===== src/rtl/nyq_decim_fir_pkg.sv =====
// Shared types and helpers for the decimating Nyquist FIR: FSM state, derived
// widths and the output round/saturate step.
package nyq_pkg;

  typedef enum logic {IDLE, MAC} state_t;

  function automatic int prod_width(input int in_w, input int coef_w);
    return in_w + coef_w;
  endfunction

  function automatic int idx_width(input int n);
    return (n > 1) ? $clog2(n) : 1;
  endfunction

  // Round half up by FRAC bits, then optionally clamp to an OW-bit signed range.
  function automatic logic signed [63:0] round_sat(input logic signed [63:0] acc,
                                                   input int frac, input int ow,
                                                   input logic sat);
    logic signed [63:0] r;
    logic signed [63:0] hi;
    logic signed [63:0] lo;
    r  = (acc + (64'sd1 <<< (frac - 1))) >>> frac;
    hi = (64'sd1 <<< (ow - 1)) - 64'sd1;
    lo = -(64'sd1 <<< (ow - 1));
    if (sat && (r > hi)) r = hi;
    else if (sat && (r < lo)) r = lo;
    return r;
  endfunction

endpackage


===== src/rtl/nyq_decim_fir_mac.sv =====
// Registered signed multiply-accumulate; sum is the value the next enabled edge loads.
module nyq_mac
  import nyq_pkg::*;
#(
  parameter int A_WIDTH   = 24,
  parameter int B_WIDTH   = 16,
  parameter int ACC_WIDTH = 48
) (
  input  logic                        clk,
  input  logic                        rst_n,
  input  logic                        clr,
  input  logic                        en,
  input  logic signed [A_WIDTH-1:0]   a,
  input  logic signed [B_WIDTH-1:0]   b,
  output logic signed [ACC_WIDTH-1:0] sum
);

  localparam int PW = prod_width(A_WIDTH, B_WIDTH);

  logic signed [PW-1:0]        a_ext;
  logic signed [PW-1:0]        b_ext;
  logic signed [PW-1:0]        prod;
  logic signed [ACC_WIDTH-1:0] acc;

  assign a_ext = {{B_WIDTH{a[A_WIDTH-1]}}, a};
  assign b_ext = {{A_WIDTH{b[B_WIDTH-1]}}, b};
  assign prod  = a_ext * b_ext;
  assign sum   = acc + {{(ACC_WIDTH-PW){prod[PW-1]}}, prod};

  always_ff @(posedge clk) begin
    if (!rst_n)   acc <= '0;
    else if (clr) acc <= '0;
    else if (en)  acc <= sum;
  end

endmodule


===== src/rtl/nyq_decim_fir.sv =====
// Decimating Nyquist FIR with a single time-multiplexed MAC.
// Define NYQ_DECIM_FIR_SAT_EN to saturate the output instead of wrapping it.
module nyq_decim_fir
  import nyq_pkg::*;
#(
  parameter int ADDR_WIDTH  = 5,
  parameter int MEM_WIDTH   = 32,
  parameter int IN_WIDTH    = 24,
  parameter int OUT_WIDTH   = 24,
  parameter int COEFF_WIDTH = 16,
  parameter int NUM_TAPS    = 32,
  parameter int DECIM       = 4,
  parameter int ACC_WIDTH   = 48,
  parameter int FRAC_BITS   = 15
) (
  input  logic                        Clk_CI,
  input  logic                        Rst_RBI,
  input  logic                        WrEn_SI,
  input  logic [ADDR_WIDTH-1:0]       Addr_DI,
  input  logic [MEM_WIDTH-1:0]        PAR_In_DI,
  input  logic                        NYQ_InValid_SI,
  output logic                        NYQ_InReady_SO,
  input  logic signed [IN_WIDTH-1:0]  NYQ_In_DI,
  output logic                        NYQ_OutValid_SO,
  output logic signed [OUT_WIDTH-1:0] NYQ_Out_DO
);

  localparam int IDX_WIDTH = idx_width(NUM_TAPS);
  localparam int PH_WIDTH  = idx_width(DECIM);
`ifdef NYQ_DECIM_FIR_SAT_EN
  localparam logic SAT_EN = 1'b1;
`else
  localparam logic SAT_EN = 1'b0;
`endif

  state_t                        state;
  logic [IDX_WIDTH-1:0]          idx;
  logic [PH_WIDTH-1:0]           phase;
  logic signed [COEFF_WIDTH-1:0] coef [NUM_TAPS];
  logic signed [IN_WIDTH-1:0]    dl   [NUM_TAPS];
  logic                          accept;
  logic                          group_done;
  logic                          last_tap;
  logic signed [ACC_WIDTH-1:0]   sum;
  logic signed [63:0]            sum_ext;
  logic signed [OUT_WIDTH-1:0]   y;
  logic                          unused_par;

  assign NYQ_InReady_SO = (state == IDLE) & Rst_RBI;
  assign accept         = NYQ_InValid_SI & NYQ_InReady_SO;
  assign group_done     = accept && (phase == PH_WIDTH'(DECIM - 1));
  assign last_tap       = (idx == IDX_WIDTH'(NUM_TAPS - 1));
  assign unused_par     = ^PAR_In_DI;

  // The final tap's product is folded in combinationally so the output lands
  // on the same edge as the last MAC step.
  nyq_mac #(
    .A_WIDTH   (IN_WIDTH),
    .B_WIDTH   (COEFF_WIDTH),
    .ACC_WIDTH (ACC_WIDTH)
  ) u_mac (
    .clk   (Clk_CI),
    .rst_n (Rst_RBI),
    .clr   (group_done),
    .en    (state == MAC),
    .a     (dl[idx]),
    .b     (coef[idx]),
    .sum   (sum)
  );

  assign sum_ext = {{(64-ACC_WIDTH){sum[ACC_WIDTH-1]}}, sum};
  assign y       = OUT_WIDTH'(round_sat(sum_ext, FRAC_BITS, OUT_WIDTH, SAT_EN));

  always_ff @(posedge Clk_CI) begin
    if (!Rst_RBI) begin
      for (int k = 0; k < NUM_TAPS; k++) coef[k] <= '0;
    end else if (WrEn_SI && ({1'b0, Addr_DI} < (ADDR_WIDTH+1)'(NUM_TAPS))) begin
      coef[Addr_DI[IDX_WIDTH-1:0]] <= PAR_In_DI[COEFF_WIDTH-1:0];
    end
  end

  always_ff @(posedge Clk_CI) begin
    if (!Rst_RBI) begin
      for (int k = 0; k < NUM_TAPS; k++) dl[k] <= '0;
    end else if (accept) begin
      for (int k = NUM_TAPS - 1; k > 0; k--) dl[k] <= dl[k-1];
      dl[0] <= NYQ_In_DI;
    end
  end

  always_ff @(posedge Clk_CI) begin
    if (!Rst_RBI) begin
      state           <= IDLE;
      phase           <= '0;
      idx             <= '0;
      NYQ_Out_DO      <= '0;
      NYQ_OutValid_SO <= 1'b0;
    end else begin
      NYQ_OutValid_SO <= 1'b0;
      case (state)
        IDLE: begin
          if (accept) begin
            phase <= group_done ? '0 : phase + 1'b1;
            if (group_done) begin
              state <= MAC;
              idx   <= '0;
            end
          end
        end
        MAC: begin
          idx <= idx + 1'b1;
          if (last_tap) begin
            idx             <= '0;
            NYQ_Out_DO      <= y;
            NYQ_OutValid_SO <= 1'b1;
            state           <= IDLE;
          end
        end
        default: state <= IDLE;
      endcase
    end
  end

endmodule


===== config.mk =====
export PLATFORM = ihp-sg13g2
export DESIGN_NAME = nyq_decim_fir
export DESIGN_NICKNAME = d
export VERILOG_FILES = /design/src/rtl/nyq_decim_fir_pkg.sv /design/src/rtl/nyq_decim_fir_mac.sv /design/src/rtl/nyq_decim_fir.sv
export SDC_FILE = /design/constraint.sdc
export NUM_CORES = 2
export LEC_CHECK = 0
export CORE_MARGIN = 24
export CORE_UTILIZATION = 45
export CTS_BUF_LIST = sg13g2_buf_4 sg13g2_buf_8 sg13g2_buf_16
export CTS_CLUSTER_SIZE = 5
export DETAILED_ROUTE_END_ITERATION = 10
export DONT_BUFFER_PORTS = 1
export GPL_TIMING_DRIVEN = 0
export PLACE_DENSITY = 0.6
export SYNTH_ARGS = -nofsm -noshare
export SYNTH_HDL_FRONTEND = slang
export SYNTH_SLANG_ARGS = --single-unit

===== constraint.sdc =====
create_clock -name Clk_CI -period 6.1 [get_ports Clk_CI]
set_input_delay 0.305 -clock Clk_CI [delete_from_list [all_inputs] [get_ports Clk_CI]]
set_output_delay 0.305 -clock Clk_CI [all_outputs]
set_load 0.05 [all_outputs]

# --- Word-level counts from Yosys, hierarchy flattened ---
# Memory sizes are Yosys's and may differ from the RTL's. A register that Yosys moved wholly into a read port is not among the register bits.
# Index checks and enable logic that the tools add are counted.
op_classes:
  n_eq_ne: 4
  addsub: 4
  muxes: 56
  reduce_logical: 7
  mul: 1
  bitwise: 36
op_table:
  columns: ["cell", "count"]
  rows:
  - ["$mux W24", 32]
  - ["$add A48 B48 Y48", 1]
  - ["$mul A24 B16 Y40", 1]
  - ["$mux W5", 8]
  - ["$add A39 B16 Y39 const B", 1]
  - ["$or A1 B1 Y1", 32]
  - ["$mux W16", 1]
  - ["$reduce_or A16 Y1", 1]
  - ["$mux W1", 12]
  - ["$pmux W5 S2", 1]
  - ["$reduce_and A2 Y1", 4]
  - ["$add A5 B1 Y5 const B", 1]
  - ["$eq A5 B5 Y1 const B", 1]
  - ["$ne A2 B2 Y1 const B", 2]
  - ["$add A2 B1 Y2 const B", 1]
  - ["$and A1 B1 Y1", 2]
  - ["$eq A2 B2 Y1 const B", 1]
  - ["$mux W2", 1]
  - ["$not A1 Y1", 2]
  - ["$pmux W1 S2", 1]
  - ["$reduce_or A2 Y1", 1]
  - ["$logic_and A1 B1 Y1", 1]
word_totals:
  mem_count: 2
  inputBits: 65
  ramBits: 1280
  wordCells: 116
  ff_bits: 81
  out_inout_bits: 26
mem_list:
  columns: ["memory", "words", "word_bits", "read_ports", "rd_ports_with_merged_regs", "wr", "line", "rtl"]
  rows:
  - ["dl", 32, 24, 32, 1, 32, "nyq_decim_fir.sv:40", "logic signed [IN_WIDTH-1:0] dl [NUM_TAPS];"]
  - ["coef", 32, 16, 1, 1, 32, "nyq_decim_fir.sv:39", "logic signed [COEFF_WIDTH-1:0] coef [NUM_TAPS];"]

# --- Depth between registers and ports, before layout ---
logic_depth:
  word_depth: 9
  ltp_mapped: 59
  mapped_depth_nobuf: 39

# --- Hierarchy ---
# A second synthesis with hierarchy kept.
hier_totals:
  cells_unflattened: 11068
  area_unflattened_um2: 166720.5
by_module_without_submodules:
  columns: ["mod", "area_per_inst_um2", "n_inst", "cells_per_inst", "seq_area_each_um2"]
  rows:
  - ["nyq_decim_fir", 122605.1, 1, 6865, 64567.2]
  - ["nyq_mac", 44115.4, 1, 4203, 2351.5]

# --- Least setup slack after synthesis ---
# No wires, ideal clock.
synth_path:
  path_type: "reg2reg"
  start: "register with a tool-made name"
  end: "register NYQ_Out_DO[23]"
  t_required_ns: 5.984
  t_arrival_ns: 6.057
  path_buffers: 17
  slack_ns: -0.073
  setup_ns: 0.116
  path_stages_with_launch: 57
  path_cell_list: "dfrbpq_1 > buf_8 > buf_16 > buf_16 > buf_16 > buf_16 > mux4_1 > mux2_2 > a221oi_1 > nand3_1 > buf_4 > buf_16 > a221oi_1 > or3_1 > buf_8 > and4_1 > or3_1 > nand2_1 > (+21 left out) > and3_1 > a221oi_1 > buf_2 > a21o_1 > a21oi_2 > a221oi_1 > nor3_1 > o21ai_1 > a22oi_1 > o21ai_1 > a22oi_1 > o21ai_1 > buf_1 > xor2_1 > nor2_2 > xnor2_1 > o21ai_1 > and2_1"
synth_rtl:
  columns: ["element", "line", "rtl"]
  rows:
  - ["end signal, assigned", "nyq_decim_fir.sv:114", "NYQ_Out_DO <= y;"]
  - ["end, declared", "nyq_decim_fir.sv:25", "output logic signed [OUT_WIDTH-1:0] NYQ_Out_DO"]

==> impl_metrics.prom <==
# TYPE chip_impl_metric gauge
chip_impl_metric{name="clock.fmax",unit="MHz"} 119
chip_impl_info{name="crit_type",value="reg2reg"} 1
chip_impl_info{name="run_status",value="finished, violations left"} 1
chip_impl_metric{name="filler_cells",unit=""} 21100
chip_impl_metric{name="maxSlewViolCount",unit=""} 0
chip_impl_metric{name="synth.yosys.warnings",unit=""} 1
chip_impl_metric{name="worst_ep_required_time",unit="ns"} 6.46
chip_impl_metric{name="detail_route.vias_per_cell",unit=""} 6.76
chip_impl_metric{name="drtAntennaViolNets",unit=""} 0
chip_impl_metric{name="cellPowerDensity",unit="nW/um^2"} 122
chip_impl_metric{name="rows",unit=""} 164
chip_impl_metric{name="cts_inserted_buffers",unit=""} 353
chip_impl_metric{name="muxShareOfSynthArea",unit="%"} 7.31
chip_impl_metric{name="pin_count",unit=""} 91
chip_impl_info{name="synthTopCellsByArea",value="sg13g2_dfrbpq_1 (38%), sg13g2_o21ai_1 (8.9%), sg13g2_nand2_1 (6.1%)"} 1
chip_impl_metric{name="max_fanout_violation_count",unit=""} 1
chip_impl_metric{name="leakage",unit="nW"} 11900
chip_impl_info{name="most_repeated_library_cell_on_the_critical_path",value="sg13g2_buf_16"} 1
chip_impl_metric{name="area_fraction_in_compound_gates_after_synthesis",unit="%"} 15.2
chip_impl_info{name="dominant_cell_by_count_in_the_synthesized_netlist",value="sg13g2_o21ai_1"} 1
chip_impl_metric{name="post-dp-hpwl",unit="um"} 532000
chip_impl_metric{name="dieWidth",unit="um"} 672
chip_impl_metric{name="numClockSinks",unit=""} 1357
chip_impl_metric{name="clock_insertion_delay_at_the_later_pin_of_the_skew_report",unit="ns"} 0.48
chip_impl_metric{name="fin_hold_ws",unit="ns"} 0.233
chip_impl_metric{name="die_area",unit="um^2"} 452000
chip_impl_metric{name="slew-limit-headroom",unit="%"} 68.5
chip_impl_metric{name="setup_viol_count_final",unit=""} 47
chip_impl_info{name="yosys-top-cells-count",value="sg13g2_o21ai_1 (1717), sg13g2_nand2_1 (1470), sg13g2_dfrbpq_1 (1357)"} 1
chip_impl_metric{name="global_route.overflow_total",unit=""} 0
chip_impl_metric{name="grt_pass1_vias",unit=""} 93700
chip_impl_metric{name="yosys.cell_types.count",unit=""} 44
chip_impl_metric{name="buffer_ports.inserted",unit=""} 0
chip_impl_metric{name="tap_cells",unit=""} 0
chip_impl_metric{name="core_area",unit="um^2"} 387000
chip_impl_metric{name="totalPowerFinal",unit="mW"} 26.9
chip_impl_metric{name="drtIter0Drc",unit=""} 10400
chip_impl_info{name="ctsRootBufferMaster",value="sg13g2_buf_16"} 1
chip_impl_metric{name="avgSynthCellArea",unit="um^2"} 14.6
chip_impl_metric{name="worst_clock_skew",unit="ns"} 0.0258
chip_impl_metric{name="h_tree_lvls",unit=""} 6
chip_impl_info{name="crit_path_end_kind",value="flip-flop"} 1
chip_impl_info{name="cell_with_the_largest_stage_delay_on_the_worst_path",value="sg13g2_a221oi_1"} 1
chip_impl_info{name="failed_checks",value="fanout limit, setup timing"} 1
chip_impl_metric{name="final_net_count",unit=""} 15200
chip_impl_metric{name="postLayoutCoreUtil",unit="%"} 56.9
chip_impl_metric{name="timing_hold_violations_final",unit=""} 0
chip_impl_metric{name="grt_antenna_before_repair",unit=""} 10
chip_impl_metric{name="multi_input_comb_area",unit="um^2"} 87900
chip_impl_metric{name="drcViolationCount",unit=""} 0
chip_impl_metric{name="pin_count_of_the_biggest_net_entering_global_routing",unit=""} 17
chip_impl_metric{name="area_fraction_in_and_or_nand_and_nor_cells_after_synthesis",unit="%"} 21.2
chip_impl_info{name="grt_setup_unrepaired",value="yes"} 1
chip_impl_metric{name="power.ir.vdd_worst",unit="mV"} 6.09
chip_impl_metric{name="fp.dieH",unit="um"} 672
chip_impl_metric{name="cap_violations",unit=""} 0
chip_impl_info{name="setup.worst_path.start_class",value="flip-flop"} 1
chip_impl_metric{name="synth.top_cell.area_share",unit="%"} 37.9
chip_impl_metric{name="final_layout_size_suffix_gt1_share",unit="%"} 11.5
chip_impl_metric{name="path_max_fanout",unit=""} 8
chip_impl_metric{name="final_critical_path_setup_slack",unit="ns"} -2.31
chip_impl_metric{name="initial_utilization",unit="%"} 45.3
chip_impl_metric{name="wirelength",unit="um"} 659000
chip_impl_metric{name="synthXorXnorAreaFrac",unit="%"} 5.80
chip_impl_metric{name="synthToLayoutAreaGrowth",unit="%"} 25.5
chip_impl_metric{name="drt_first_pass_iters",unit=""} 5
chip_impl_metric{name="worst-endpoint-arrival",unit="ns"} 8.77
chip_impl_metric{name="cts_max_path_buffers",unit=""} 4
chip_impl_metric{name="tightestPinTransition",unit="ns"} 0.789
chip_impl_info{name="synth_comb_area_leader",value="simple AND/OR/NAND/NOR gates"} 1
chip_impl_metric{name="post_drt_wl_per_cell",unit="um"} 43.5
chip_impl_metric{name="seq_area",unit="um^2"} 66500
chip_impl_metric{name="grt_first_pass_wirelength",unit="um"} 877000
chip_impl_metric{name="layout_worst_path_cycle_share",unit="%"} 138
chip_impl_metric{name="synth_cells",unit=""} 12000
chip_impl_info{name="postSynth.topFlopCell",value="sg13g2_dfrbpq_1"} 1
chip_impl_metric{name="cts.clk_slew.worst_paths",unit="ns"} 0.02
chip_impl_metric{name="pre_cts_slack",unit="ns"} -8.01
chip_impl_metric{name="netlist_area",unit="um^2"} 175000
chip_impl_metric{name="gp_congestion",unit=""} 0.556
chip_impl_metric{name="seq_cells_post_synth",unit=""} 1357
chip_impl_metric{name="via_count",unit=""} 102000
chip_impl_metric{name="post-route-min-period",unit="ns"} 8.41
chip_impl_info{name="min_path_type",value="in2reg"} 1
chip_impl_info{name="netlist.top_cell.by_area",value="sg13g2_dfrbpq_1"} 1
chip_impl_metric{name="cp_slowest_stage_delay",unit="ns"} 0.57
chip_impl_metric{name="seq_area_frac_synth",unit="%"} 37.9
chip_impl_info{name="clock_tree_from_tritoncts",value="done"} 1
chip_impl_metric{name="grt.total_usage",unit="%"} 18.0
[layout make-up]
class / count / area share [%]
diodes: 2 / 0.00495
plain buffers: 1443 / 7.77
clock buffers: 401 / 8.26
clock inverters: 2 / 0.00577
inverters: 930 / 2.31
multi-input cells: 8194 / 39.9
flip-flops and latches: 1357 / 30.2
tie cells: 1357 / 4.47
repair buffers: 1450 / 7.04
[cell families after synthesis]
group / Yosys count
simple gates: 4293
buf+inv: 2424
flops: 1357
other cells: 1
compound gates: 2696
mux: 504
xor+xnor: 701
[worst max-delay path, delay by kind of cell (launching register included)]
family                 cells  cell delay [ns]
AO/OA/AOI/OAI             17             2.81
XOR/XNOR                   6             0.70
buffers and inverters     25             2.64
flip-flops                 1             0.20
multiplexers               1             0.23
AND/OR/NAND/NOR           14             1.64
[final timing paths]
| kind | depth (start not counted) | end | slack (ns) | startpoint |
|---|---|---|---|---|
| worst max register to register | 63 | NYQ_Out_DO[23] | -2.31 | flip-flop |
| worst min-delay path | 3 | coef[19][11] | 0.23 | PAR_In_DI[11] |
| worst min register to register | 2 | dl[2][7] | 0.29 | dl[2][7] |
| worst max-delay path | 63 | NYQ_Out_DO[23] | -2.31 | flip-flop |
[metrics by stage]
step	cells	area (um^2)	TNS, ns
final	15100	220000	-62.49
after global routing	15100	220000	-78.70
after CTS	14900	217000	-59.94
after detailed placement	14100	191000	-395.15
after global placement	13300	185000	-72.98
after floorplan	13300	185000	-0.0506
[cell usage in the layout, fill, tap and decap left out, drive strengths merged, types with 197 or more instances in the layout]
master	n
a21o	197
a21oi	412
a221oi	207
buf	3269
dfrbpq	1357
inv	932
mux2	320
nand2	1480
nand3	982
nor2	738
o21ai	1717
tiehi	1357
xnor2	544
[routing by layer]
| layer | track usage (%) | wire length (um) |
|---|---|---|
| Metal3 | 28.0 | 280000 |
| Metal4 | 5.26 | 92200 |
| Metal2 | 38.9 | 274000 |
| Metal5 | 0.946 | 12400 |
[what timing repair did]
action	in CTS	in global routing
setup buffers	433	242
pin swaps	309	315
gates resized for setup	721	214
setup endpoints to repair	63	50
hold buffers	25	0
endpoints found under the hold margin	25	0
[report_power, final]
part | switching, mW | internal, mW | total, mW
combinational | 0.922 | 0.368 | 1.29
clock | 3.88 | 9.53 | 13.4
sequential | 0.0304 | 12.1 | 12.2
[flip-flops by register name, indices dropped and copies added (netlist names), named ones only]
signal           flops
u_mac.acc           39
dl                 768
NYQ_Out_DO          24
idx                  5
state                1
coef               512
phase                2
NYQ_OutValid_SO      1
No activity file was read; power rests on OpenSTA's default activity.
